**config.mk**
```make
export PLATFORM = ihp-sg13g2
export DESIGN_NAME = stage_fetch
export DESIGN_NICKNAME = d
export VERILOG_FILES = /design/src/rtl/stage_fetch.sv
export SDC_FILE = /design/constraint.sdc
export NUM_CORES = 1
export LEC_CHECK = 0
export BUFFER_PORTS_ARGS = -buffer_cell sg13g2_buf_1
export CAP_MARGIN = 20
export CORE_MARGIN = 20
export CORE_UTILIZATION = 55
export CTS_BUF_LIST = sg13g2_buf_2
export CTS_CLUSTER_DIAMETER = 50
export DETAILED_ROUTE_END_ITERATION = 16
export HOLD_SLACK_MARGIN = 0.08
export PLACE_DENSITY = 0.84
export SETUP_SLACK_MARGIN = 0.3
export SLEW_MARGIN = 5
export SYNTH_ARGS = -nofsm -noshare
export SYNTH_HDL_FRONTEND = slang
export SYNTH_SLANG_ARGS = --single-unit
```
**constraint.sdc**
```tcl
create_clock -name clk -period 1.5 [get_ports clk]
set_input_delay 0.075 -clock clk [delete_from_list [all_inputs] [get_ports clk]]
set_output_delay 0.075 -clock clk [all_outputs]
set_load 0.01 [all_outputs]
```
**src/rtl/stage_fetch.sv**
```systemverilog
// Instruction fetch stage: owns the fetch PC, issues one word read at a time
// to instruction memory over req/ack, and feeds decode through a registered
// output slot backed by a one-entry skid buffer.
module stage_fetch #(
  parameter logic [29:0] RESET_PC = 30'h0
) (
  input  logic        clk,
  input  logic        reset_n,
  input  logic        de_stall,
  input  logic        de_setpc,
  input  logic [29:0] de_newpc,
  output logic        imem_req,
  output logic [29:0] imem_addr,
  input  logic        imem_ack,
  input  logic [31:0] imem_rdata,
  input  logic        imem_fault,
  output logic        de_valid,
  output logic        de_exc,
  output logic [31:0] de_insn,
  output logic [29:0] de_pc
);

  typedef enum logic [1:0] {
    ST_RUN  = 2'd0,
    ST_KILL = 2'd1,
    ST_HALT = 2'd2
  } state_t;

  state_t      state_r;
  state_t      state_nxt_s;
  logic [29:0] req_pc_r;
  logic [29:0] req_pc_nxt_s;
  logic [29:0] next_pc_r;
  logic [29:0] next_pc_nxt_s;

  logic        skid_valid_r;
  logic [31:0] skid_insn_r;
  logic [29:0] skid_pc_r;
  logic        skid_exc_r;
  logic        skid_valid_nxt_s;
  logic [31:0] skid_insn_nxt_s;
  logic [29:0] skid_pc_nxt_s;
  logic        skid_exc_nxt_s;

  logic        de_valid_r;
  logic [31:0] de_insn_r;
  logic [29:0] de_pc_r;
  logic        de_exc_r;
  logic        de_valid_nxt_s;
  logic [31:0] de_insn_nxt_s;
  logic [29:0] de_pc_nxt_s;
  logic        de_exc_nxt_s;

  logic        imem_req_s;
  logic        ack_s;
  logic        accept_s;
  logic        slot_free_s;
  logic [31:0] resp_insn_s;

  // A request is only outstanding while fetching and with room for the reply;
  // gating with reset_n drops it the instant reset asserts.
  assign imem_req_s  = ((state_r == ST_RUN) || (state_r == ST_KILL)) && !skid_valid_r && reset_n;
  // Acks arriving with no request raised (e.g. stale after reset) are ignored.
  assign ack_s       = imem_ack && imem_req_s;
  // Only a RUN-state ack without a same-cycle redirect produces an instruction.
  assign accept_s    = (state_r == ST_RUN) && ack_s && !de_setpc;
  assign slot_free_s = !de_valid_r || !de_stall;
  // Faulting slots carry a zero word so decode never sees garbage.
  assign resp_insn_s = imem_fault ? 32'h0000_0000 : imem_rdata;

  assign imem_req  = imem_req_s;
  assign imem_addr = req_pc_r;
  assign de_valid  = de_valid_r;
  assign de_exc    = de_exc_r;
  assign de_insn   = de_insn_r;
  assign de_pc     = de_pc_r;

  // Next-state logic for the fetch FSM and the two PC registers.
  always_comb begin
    state_nxt_s   = state_r;
    req_pc_nxt_s  = req_pc_r;
    next_pc_nxt_s = next_pc_r;
    if (de_setpc) begin
      if (imem_req_s && !ack_s) begin
        // Cannot retract a live request: park the target until its ack.
        next_pc_nxt_s = de_newpc;
        state_nxt_s   = ST_KILL;
      end else begin
        req_pc_nxt_s = de_newpc;
        state_nxt_s  = ST_RUN;
      end
    end else begin
      case (state_r)
        ST_RUN: begin
          if (ack_s) begin
            if (imem_fault) begin
              state_nxt_s = ST_HALT;
            end else begin
              req_pc_nxt_s = req_pc_r + 30'd1;
            end
          end else begin
            state_nxt_s = ST_RUN;
          end
        end
        ST_KILL: begin
          if (ack_s) begin
            req_pc_nxt_s = next_pc_r;
            state_nxt_s  = ST_RUN;
          end else begin
            state_nxt_s = ST_KILL;
          end
        end
        ST_HALT: begin
          state_nxt_s = ST_HALT;
        end
        default: begin
          state_nxt_s = ST_RUN;
        end
      endcase
    end
  end

  // FSM state and PC registers.
  always_ff @(posedge clk or negedge reset_n) begin
    if (!reset_n) begin
      state_r   <= ST_RUN;
      req_pc_r  <= RESET_PC;
      next_pc_r <= 30'h0;
    end else begin
      state_r   <= state_nxt_s;
      req_pc_r  <= req_pc_nxt_s;
      next_pc_r <= next_pc_nxt_s;
    end
  end

  // Output slot and skid buffer update, in redirect > stall > skid > new data order.
  always_comb begin
    skid_valid_nxt_s = skid_valid_r;
    skid_insn_nxt_s  = skid_insn_r;
    skid_pc_nxt_s    = skid_pc_r;
    skid_exc_nxt_s   = skid_exc_r;
    de_valid_nxt_s   = de_valid_r;
    de_insn_nxt_s    = de_insn_r;
    de_pc_nxt_s      = de_pc_r;
    de_exc_nxt_s     = de_exc_r;
    if (de_setpc) begin
      de_valid_nxt_s   = 1'b0;
      skid_valid_nxt_s = 1'b0;
    end else if (!slot_free_s) begin
      // Output held; a reply that lands now is parked in the skid.
      if (accept_s) begin
        skid_valid_nxt_s = 1'b1;
        skid_insn_nxt_s  = resp_insn_s;
        skid_pc_nxt_s    = req_pc_r;
        skid_exc_nxt_s   = imem_fault;
      end else begin
        skid_valid_nxt_s = skid_valid_r;
      end
    end else if (skid_valid_r) begin
      de_valid_nxt_s   = 1'b1;
      de_insn_nxt_s    = skid_insn_r;
      de_pc_nxt_s      = skid_pc_r;
      de_exc_nxt_s     = skid_exc_r;
      skid_valid_nxt_s = 1'b0;
    end else if (accept_s) begin
      de_valid_nxt_s = 1'b1;
      de_insn_nxt_s  = resp_insn_s;
      de_pc_nxt_s    = req_pc_r;
      de_exc_nxt_s   = imem_fault;
    end else begin
      de_valid_nxt_s = 1'b0;
    end
  end

  // Skid buffer and decode-facing output registers.
  always_ff @(posedge clk or negedge reset_n) begin
    if (!reset_n) begin
      skid_valid_r <= 1'b0;
      skid_insn_r  <= 32'h0000_0000;
      skid_pc_r    <= 30'h0;
      skid_exc_r   <= 1'b0;
      de_valid_r   <= 1'b0;
      de_insn_r    <= 32'h0000_0000;
      de_pc_r      <= 30'h0;
      de_exc_r     <= 1'b0;
    end else begin
      skid_valid_r <= skid_valid_nxt_s;
      skid_insn_r  <= skid_insn_nxt_s;
      skid_pc_r    <= skid_pc_nxt_s;
      skid_exc_r   <= skid_exc_nxt_s;
      de_valid_r   <= de_valid_nxt_s;
      de_insn_r    <= de_insn_nxt_s;
      de_pc_r      <= de_pc_nxt_s;
      de_exc_r     <= de_exc_nxt_s;
    end
  end

endmodule

```
==> run summary, run 1 <==
Adding up every negative setup slack in the final design gives 0 ns. The worst setup path is of the flop to flop kind. For this run, the register share of the synthesized area comes to 54.5%.

The later-pin clock latency in the skew report was 0.47 ns; the area of combinational cells with multiple inputs was 0.00707 mm^2. The run gives 0.0467 mm^2 as the die outline area. Setup repair after global routing could not meet its margin everywhere. Using the TritonRoute via totals, the vias-per-cell ratio works out to 6.19. Clock skew on the completed layout was measured at 0.0248 ns. In this run the horizontal extent of the chip is 216 um. The share of the clock period used by the worst path came out at 84.3%. For this run, the number of standard cells in the final layout without fillers is 1214.

The run finished, with violations left. Maximum ir drop on the vdd rail: 8070 uV. The DRC violation count after routing was 0; the area of the mapped netlist was 0.0171 mm^2. The total overflow reported by the global router was 0. For this run, the detailed router's first-pass iteration total came to 5. Instance area after placement: 0.0186 mm^2. The final reports fail on max-fanout violations. CTS saw 190 sinks. Filler cell count in the final layout: 1281. After synthesis the netlist holds a flip-flop and latch count of 190. The maximum frequency from static timing analysis came out at 791 MHz. Once the floorplan was initialized, standard cells occupied 57.1% of the core. For the total nets after synthesis, the log shows 895. For this run, the slowest stage of the critical path takes 0.21 ns. The final setup slack of the worst path is 0.236 ns, and the number of nets at the end of the flow is 1280. For this run, the total global-route usage over all layers was measured as 10.1%. At the worst endpoint, the arrival time is 1.61 ns. By area the synthesized netlist is led by sg13g2_dfrbpq_1, sg13g2_mux2_1, sg13g2_nor2b_1. Final count of pins violating max slew: 0.

The tightest slew margin relative to the limit came out at 89.8%. The worst hold-check slack came out at 0.173 ns. The root cell of the clock tree is sg13g2_buf_2. The required time at the endpoint of the critical path is 1.85 ns. The number of maximum-capacitance violations was 0. The measured slew at the worst slew-check pin came out at 0.255 ns. For the top-level I/O count, the log shows 163.

The tools report the final count of hold timing violations as 0. The logs give 29 for the count of distinct cell types in the synthesized netlist and 0.00934 mm^2 for the sequential cell area. The slowest stage of the critical path belongs to the cell sg13g2_dfrbpq_2. Global-route wire length before repair: 55.3 mm.

The cell that appears most often on the critical path is sg13g2_nand4_1. Including well taps, the total number of placed cells is 1045. The synthesized netlist cell count was 827; the number of clock buffers inserted by TritonCTS was 49.

The number of global-route vias before repair was 7747. Dividing the detail-routed wire length by the instance count gives 30.1 um. Overall power consumption after layout is estimated at 12.9 mW. The half-perimeter wire length after placement was 25.9 mm; the worst-path maximum fanout was 4. The tools report the post-route antenna net violation count as 0. The run gives 1 as the number of synthesis warnings. The biggest area contributor in the post-synthesis netlist is sg13g2_dfrbpq_1. The largest net degree at the start of global routing was 17; the average cell area after synthesis was 20.6 um^2. The initial antenna violation count is 0. Number of antenna diodes: 0. The clock period minus final worst setup slack works out to 1.26 ns. Walking the worst path, the cells encountered are nand4_1 > buf_4 > nor3_2 > buf_2 > nand4_1 > a21oi_1 > a21o_1. Input and output buffers added on the ports amount to 162. The kind of cell with the highest combined delay along the critical path is simple AND/OR/NAND/NOR gates. The logs give 341 for the number of DRC markers after the initial detailed-route iteration and 45 for the number of rows in the core area. At the placement stage, the worst setup path has a slack of 0.0267 ns. The well tap count is 0.

Once layout is done, the placed cells without fillers occupy 0.0210 mm^2. Power spread over the standard cell area amounts to 615 mW/mm^2. The floorplan step defined a core boundary enclosing 0.0299 mm^2. The die is 216 um tall.

The worst setup path is captured at a flop. The library cell used most frequently in the layout, excluding fill and tap cells, is sg13g2_buf_1. Wires add up to 36.6 mm. The kind of start point of the critical path is a flop. Weighted congestion at the end of routability-driven global placement: 0.560. TritonCTS built the clock tree.

Fraction of synthesized cell area taken by the top area cell type: 54.5%. The growth of design area from synthesis to finish was 22.8%; the buffers plus inverters on the worst setup path was 2. The final standard cell utilization of the core is 70.1%, and the number of max-fanout violations in the final report is 1. The worst hold path class is input pin to async pin.

The number of vias in the routed layout was 7517; the leakage power summed over all cells was 711 nW. The top cell types in the final layout, fill and taps aside, are sg13g2_buf_1, sg13g2_mux2_1, sg13g2_dfrbpq_1. The clock slew at the register clock pins of the worst setup and hold paths came out at 0.08 ns. The setup-violating endpoint count in the final report was 0.

The tools report the H-tree depth as 5. The share of final-layout standard cells stronger than drive strength 1 is 13.7%, and the buffer depth of the longest clock path is 3.
## timing repair
action | in CTS | in global routing
hold buffers | 70 | 1
hold endpoints to repair | 133 | 1
setup endpoints to repair | 142 | 146
gates resized for setup | 37 | 58
setup buffers | 25 | 20
pin swaps | 15 | 22
## where the power goes
part	internal (mW)	total (mW)	switching, mW
Clock	0.677	1.83	1.15
Combinational	1.20	2.40	1.20
Sequential	8.21	8.65	0.449
## metal layers
layer	global-route usage, %	wire length, um	up-vias	share of wire (%)
Metal1	-	-	3851	-
Metal2	25.3	19300	3457	53
Metal3	16.2	15900	209	44
Metal4	0.0934	1390	0	3.8
Metal5	0	0	-	0
## flip-flops by register name, summed over array words and instances, names as in the netlist
signal,count
de_exc,1
de_insn,32
de_pc,30
de_valid,1
imem_addr,30
next_pc_r,30
skid_exc_r,1
skid_insn_r,32
skid_pc_r,30
skid_valid_r,1
state_r,2
## final cells by class
cell class / instances / area share [%]
clock buffers: 51 / 2.21
inverters: 18 / 0.467
flip-flops and latches: 190 / 44.6
clock inverters: 2 / 0.0519
multi-input cells: 542 / 33.7
repair buffers: 411 / 19.0
## cell families (layout without fill, tap and decap cells)
| group | after synthesis | after routing | share of synthesized area, % |
|---|---|---|---|
| AND/OR/NAND/NOR | 227 | 227 | 12.4 |
| multiplexers | 207 | 207 | 22.0 |
| flip-flops | 190 | 190 | 54.5 |
| AO/OA/AOI/OAI | 108 | 108 | 6.40 |
| buffers and inverters | 95 | 482 | 4.70 |
## cells in the mapped netlist, drive strengths merged
library cell,number
inv,18
dfrbpq,190
nand2,38
a22oi,22
a21oi,28
or3,3
or2,1
a21o,5
nand3,21
o21ai,43
nor3,17
nand4,16
nor4,4
mux2,207
a221oi,10
nand2b,12
and2,9
nor2,30
nand3b,2
or4,8
nor2b,54
and4,3
and3,9
buf,77
## path summary, 6_finish.rpt
path                               from       endpoint  slack [ns]  cells past startpoint
max                        imem_addr[4]  imem_addr[22]        0.24                      7
min                             reset_n  skid_pc_r[11]        0.17                      2
max reg2reg                imem_addr[4]  imem_addr[22]        0.24                      7
min reg2reg                next_pc_r[5]   next_pc_r[5]        0.30                      2
max in group asynchronous       reset_n    de_insn[17]        0.59                      6
min in group clk           de_newpc[17]  next_pc_r[17]        0.19                      3
(Power assumes the default switching activity.)
==> inputs of run 2 (changes only) <==
Settings changed: CORE_UTILIZATION 55 to 52, PLACE_DENSITY 0.84 to 0.83.
Clock period 1.5 ns to 1.1 ns, I/O delays scaled along.
==> run summary, run 2 (synthesized netlist as in run 1, its figures left out) <==
The flow ran to the end, but the final reports show violations. The final reports fail on negative hold slack, max-fanout violations, negative setup slack. The die outline height is 221 um, and the top-level I/O count is 163. In the layout the commonest cells are sg13g2_buf_1, sg13g2_mux2_1, sg13g2_buf_8.

The initial antenna violation count is 0, and the final count of pins violating max slew is 0. The tools report the arrival time reported for the critical path endpoint as 1.78 ns. The combinational cell fraction of total power was 29.6%; the chip width was 221 um. In this run the tool buffered the top-level ports with 162 buffer cells.

The worst reg2reg path depth works out to 10. At the pin with the least slew margin, the transition time is 0.299 ns. The tools report the global-route wire length before repair as 65.5 mm. STA classifies the critical path startpoint as a flop. The tools report the final count of hold timing violations as 2. The H-tree was split into 5 levels.

The net count of the finished layout is 1478. The setup path with the least slack is of type flop to flop. Once placement finished, the instance area stood at 0.0197 mm^2. The logs give 25.0 mm for the routed length on Metal2 and 1 for the number of max-fanout violations in the final report.

In the detailed route, the total length drawn on Metal4 is 4.22 mm. The DRC violation count after routing was 0; the sum of routed wire length over all layers was 48.8 mm. Sequential cells account for 57.7% of the total power. After detailed routing, the Metal3 layer carries 19.5 mm of wire. The clock period minus final worst setup slack is 1.44 ns, and the number of rows in the core area is 47. The worst pin sits at a relative slew slack of 88.1%. The logs give 9193 for the number of vias in the routed layout and 0.0489 mm^2 for the die outline area. Number of clock buffers inserted by TritonCTS: 49. The largest net degree at the start of global routing came out at 17.

The number of maximum-capacitance violations is 0. The setup-violating endpoint count in the final report was 187. The initial utilization of the core area, before any placement, comes to 53.1%. Summed over all layers, the global routing overflow is 0. The final routed wire length divided by cell count works out to 34.6 um. The run gives 11000 uV as the maximum ir drop on the vdd rail. The worst-path maximum fanout was 7.

The register-to-register path setup slack was -0.34 ns; the number of antenna diodes was 0. The floorplan step defined a core boundary enclosing 0.0321 mm^2. The pre-CTS setup slack was -0.129 ns. The startpoint identified for the worst register-to-register timing path is imem_addr[1].

The logs give -0.0584 ns for the worst hold-check slack and 4.84 mW for the net load switching power. The clock network accounts for 12.7% of the total power. The worst hold path belongs to the class input pin to flop. Counting along the longest clock path gives a buffer depth of 3.

Of the cells placed in the final design, the portion with a size suffix greater than 1 is 27.9%. The run gives 1127 as the total instance count after detailed placement. The endpoint identified for the worst register-to-register timing path is imem_addr[14]. Setup repair after global routing could not meet its margin everywhere. The later-pin clock latency in the skew report is 0.48 ns, and the proportion of total power due to net switching is 23.3%. At the worst endpoint, the required time is 1.44 ns.

Setup total negative slack on the finished layout was measured at -21.44 ns. Across the routed clock network, the largest skew measured is 0.0380 ns. The origin of the worst setup path is imem_addr[1]. The post-route antenna net violation count is 0. The logs give 8920 for the number of global-route vias before repair and 733 nW for the leakage power summed over all cells. The first detailed-routing pass ran for 4 iterations. The tools report the maximum frequency from static timing analysis as 697 MHz. The library cell used most frequently in the layout, excluding fill and tap cells, is sg13g2_buf_1. The share of the clock period used by the worst path was 130%; the total clock sinks was 190. From synthesis to final layout, the design area changed by 49.0%. Using the TritonRoute via totals, the vias-per-cell ratio works out to 6.51.

The first routing iteration left 743 violations. Once layout is done, the placed cells without fillers occupy 0.0254 mm^2. The overall track demand over capacity in global routing came out at 11.7%. The tools report the final setup slack of the worst path as -0.335 ns. The run gives 1412 as the final cell count without fillers.

The weighted congestion at the end of routability-driven global placement was 0.521. Kind of capture point of the worst setup path: a flop. The half-perimeter wire length after placement is 27.5 mm. TritonCTS built the clock tree. Clock tree synthesis selected as its root buffer the cell sg13g2_buf_2. In this run the power density over the cells is 818 mW/mm^2.

The most critical setup path has its endpoint at imem_addr[14]. The clock slew at the register clock pins of the worst setup and hold paths was 0.08 ns; the well tap count was 0. Internal power comes to 15.9 mW.
==> run 2: through the flow <==
| step | hold WS, ns | power (mW) | util (%) |
|---|---|---|---|
| floorplan | 0.152 | 13.8 | - |
| global placement | 0.256 | 15.0 | 61.2 |
| detailed placement | 0.257 | 15.2 | 61.2 |
| CTS | -0.138 | 19.3 | 74.9 |
| global route | -0.123 | 21.5 | 79.1 |
| finish | -0.0584 | 20.8 | 79.1 |
==> run 2: worst min path at each step <==
stage / startpoint / end / slack, ns / depth (start not counted)
after floorplan: reset_n / de_exc / 0.15 / 0
after global placement: de_newpc[5] / next_pc_r[5] / 0.26 / 3
after detailed placement: de_newpc[5] / next_pc_r[5] / 0.26 / 3
after CTS: de_stall / skid_valid_r / -0.14 / 4
after global routing: de_stall / skid_valid_r / -0.12 / 4
final: de_stall / skid_valid_r / -0.06 / 4
==> run 2: per-layer routing <==
metal | vias up | GRT usage (%) | share of wire (%)
Metal4 | 5 | 0.780 | 8.6
Metal1 | 4243 | - | -
Metal2 | 4377 | 30.4 | 51
Metal5 | - | 0 | 0.059
Metal3 | 568 | 17.3 | 40
==> run 2: layout make-up <==
class / count / area (um^2)
Clock buffer: 51 / 463
Clock inverter: 2 / 10.9
Fill cell: 988 / 6730
Inverter: 18 / 98.0
Multi-Input combinational cell: 542 / 7130
Sequential cell: 190 / 9430
Timing Repair Buffer: 609 / 8290
==> run 2: what timing repair did <==
action	CTS	global route
hold buffers	64	2
pin swaps	26	17
endpoints found under the setup margin	283	285
endpoints found under the hold margin	128	6
gates resized for setup	329	97
setup buffers	112	54
==> run 2: power by group through the flow <==
stage	clock network (mW)	logic, mW	registers (mW)
6_report	2.65	6.15	12.0
3_5_place_dp	0	3.30	11.9
2_1_floorplan	0	1.85	12.0
5_1_grt	2.89	6.52	12.0
4_1_cts	2.47	5.08	11.8
3_3_place_gp	0	3.22	11.8
==> run 2: worst max-delay path: stages (launching register included) <==
cell and delay [ns]:
sg13g2_dfrbpq_2 0.22, sg13g2_nand4_1 0.20, sg13g2_buf_4 0.15, sg13g2_buf_2 0.08, sg13g2_nor3_2 0.15, sg13g2_buf_8 0.13, sg13g2_buf_8 0.07, sg13g2_buf_8 0.06
sg13g2_nand2b_1 0.05, sg13g2_nand3_1 0.07, sg13g2_nand4_1 0.12
==> inputs of run 3 (changes only) <==
Settings changed: ABC_AREA from default to 1, PLACE_DENSITY 0.83 to 0.84.
==> run summary, run 3 <==
The run finished, with violations left. The checks that failed: negative hold slack, max-fanout violations, negative setup slack. The share of the clock period used by the worst path was 236%; the areal power density over the cells was 815 mW/mm^2.

The die is 215 um tall. Routability-driven placement finished with a final weighted congestion of 0.553. Wire segments on Metal3 add up to 20.5 mm in the final route. After detailed placement, the design holds a cell count of 1196.

Chip width: 215 um. For the initial antenna violation count, the log shows 0. The tools report the synthesized netlist cell count as 888.

The number of synthesized register bits was 190; the later-pin clock latency in the skew report was 0.49 ns. TritonCTS built the clock tree. The share of final-layout standard cells stronger than drive strength 1 came out at 32.9%.

Clock tree synthesis selected as its root buffer the cell sg13g2_buf_2. The logs give 766 for the filler cell count in the final layout and 163 for the top-level I/O count. Once detailed placement completed, the half-perimeter wirelength came to 26.8 mm.

The total overflow reported by the global router came out at 0. The area of the mapped netlist was 0.0160 mm^2; the arrival time reported for the critical path endpoint was 2.93 ns. For the sequential cell area, the log shows 0.00942 mm^2. The tools report the worst hold-check slack as -0.121 ns.

Setup violations remaining at the end of the flow were counted as 191. The first routing iteration left 1286 violations. The critical path starts at imem_addr[2].

The H-tree depth was 5. The tools report the number of max-fanout violations in the final report as 1. After layout, the minimum clock period comes to 2.60 ns. Of the post-synthesis cell area, the dominant cell type holds 58.2%. The first detailed-routing pass ran for 5 iterations. In this run the most critical hold path is launched from de_setpc. The DRC violation count after routing is 0, and the routed length on Metal2 is 26.8 mm. Number of rows in the core area: 45. The tools report the count of distinct cell types in the synthesized netlist as 25.

The largest individual stage delay along the critical path comes from the cell sg13g2_nand4_1. The largest area contributor in the netlist is sg13g2_dfrbpq_1. The library cell used most frequently in the layout, excluding fill and tap cells, is sg13g2_buf_1.

The worst hold path class is input pin to flop. The run gives 58.2% as the proportion of synthesized chip area in sequential cells. The kind of capture point of the worst setup path was a flop.

The largest incremental delay on the critical path works out to 0.26 ns. Sorting the synthesized cells by area gives the leading types as sg13g2_dfrbpq_1, sg13g2_mux2_1, sg13g2_o21ai_1. Type of the setup path with the least slack: flop to flop. After the last flow step, the layout net total stands at 1549.

The number of nets handed over by synthesis was 956. The library cells used most frequently in the layout, excluding fill and tap cells, are sg13g2_buf_1, sg13g2_buf_2, sg13g2_dfrbpq_1. The tools report the final setup slack of the worst path as -1.50 ns. After detailed routing, the average wire length per cell comes to 38.6 um. The logs give 57.3 mm for the sum of routed wire length over all layers and 0.0298 mm^2 for the area of the placeable core.

After synthesis, the mean cell area works out to 18.0 um^2. The well tap count was 0; the number of global-route vias before repair was 9101. The final count of pins violating max slew came out at 0. Launching point of the worst reg2reg path: imem_addr[2].

The required time at the endpoint of the critical path was 1.43 ns; the die outline area was 0.0464 mm^2. The quantity of I/O buffers inserted on ports is 162, and the overall track demand over capacity in global routing is 13.2%. Setup repair after global routing could not meet its margin everywhere. The logs give 87.2% for the tightest slew margin relative to the limit and 0 for the post-route antenna net violation count. In the detailed route, the total length drawn on Metal4 is 9.56 mm.

The first global-routing pass estimated 68.7 mm of wire. The clock passes through at most 3 buffers. For the pin with the worst max-slew slack, the measured transition is 0.320 ns. The repair_antennas step left the layout with diodes totalling 0.

For the instance area after placement, the log shows 0.0190 mm^2. The routed layout has 10521 vias. The worst-case IR drop observed on VDD is 11900 uV.

The top metal layer carrying routed signals is Metal5. Relative to the synthesized area, the layout overhead comes to 58.0%. Using the TritonRoute via totals, the vias-per-cell ratio works out to 7.10.

For the number of clock buffers inserted by TritonCTS, the log shows 49. The final cell count without fillers was 1482. The tools report the kind of start point of the critical path as a flop. The tools report the largest net degree at the start of global routing as 17. Walking the worst path, the cells encountered are inv_2 > nor3_2 > nand4_1 > buf_4 > nor3_2 > nand4_1 > nor3_2 > nand4_1 > nor3_2 > buf_1 > nand4_1 > buf_2 > nor2_2 > buf_1 > buf_2 > inv_2 > nand2_2 > nand3_1 > a22oi_1. The number of synthesis warnings is 1.

Summing internal, switching and leakage power gives 20.6 mW. Clock tree synthesis found a total of 190 sinks. Once layout is done, the placed cells without fillers occupy 0.0253 mm^2. Dominant register cell in the synthesized netlist: sg13g2_dfrbpq_1. The run gives 1 as the final count of hold timing violations. The worst-path maximum fanout was 3; the maximum frequency from static timing analysis was 385 MHz. Summing all multi-input logic gate instances after layout gives 0.00614 mm^2.

Yosys instantiated no cell more often than sg13g2_dfrbpq_1. By count the netlist is led by sg13g2_dfrbpq_1, sg13g2_o21ai_1, sg13g2_nand2_1, sg13g2_inv_1, sg13g2_mux2_1. Clock skew on the completed layout was measured at 0.0430 ns. For this design the static power due to leakage is 605 nW. The number of maximum-capacitance violations is 0. Clock-pin slew was measured on the worst setup and hold paths at 0.08 ns. The initial utilization of the core area, before any placement, comes to 53.7%.
run 3: cell count changes after synthesis, sizes merged, moves of 14 or more:
cell   previous run  this run
buf              77        63
nand3            21        54
nor2b            54         2
o21ai            43       118
inv              18       102
a21oi            28        71
nand2            38       112
mux2            207        85
run 3: report_power, final:
part / internal (mW) / total, mW / switching (mW)
Sequential: 11.3 / 12.1 / 0.769
Combinational: 3.17 / 5.78 / 2.61
Clock: 0.912 / 2.72 / 1.81
run 3: through the flow:
step | setup TNS (ns) | setup slack [ns] | util (%)
global route | -111.15 | -1.58 | 84.9
CTS | -42.54 | -0.965 | 78.7
floorplan | -22.14 | -1.03 | -
detailed placement | -43.13 | -0.965 | 63.6
finish | -104.97 | -1.50 | 84.9
global placement | -36.02 | -0.830 | 63.6
run 3: layout make-up:
class	instances	share of cell area (%)
inverter	102	2.48
multi-input combinational	533	24.3
sequential	190	37.3
timing repair buffer	605	34.1
clock inverter	2	0.0431
clock buffer	50	1.79
run 3: worst paths after layout:
path / cells past startpoint / slack, ns / to
min in group asynchronous: 3 / 0.21 / imem_addr[16]
worst min-delay path: 3 / -0.12 / state_r[1]
worst min register to register: 2 / 0.30 / skid_pc_r[6]
worst max register to register: 19 / -1.50 / imem_addr[23]
worst max-delay path: 19 / -1.50 / imem_addr[23]
max in group asynchronous: 5 / 0.27 / imem_addr[11]
run 3: kinds of logic (layout without fill, tap and decap cells):
kind of cell	after synthesis	count (layout)	synth area share, %
buffers and inverters	165	759	6.54
multiplexers	85	85	9.64
AND/OR/NAND/NOR	204	204	10.6
XOR/XNOR	2	2	0.181
AO/OA/AOI/OAI	242	242	14.9
flip-flops	190	190	58.2
run 3: timing repair:
item	4_1_cts	5_1_grt
pin swaps	13	18
setup buffers	105	62
hold endpoints to repair	132	6
resized for setup	324	160
hold buffers	66	1
endpoints found under the setup margin	299	285
run 3: layer usage:
| metal | vias to the layer above | track usage [%] |
|---|---|---|
| Metal2 | 4923 | 34.9 |
| Metal5 | - | 0 |
| Metal3 | 1143 | 17.9 |
| Metal4 | 54 | 2.00 |
| Metal1 | 4401 | - |
run 3: critical path: cells and delay by family (launching register included):
kind	cells	cell delay [ns]
buf+inv	7	0.63
compound gates	1	0.14
simple gates	11	1.46
flops	1	0.22
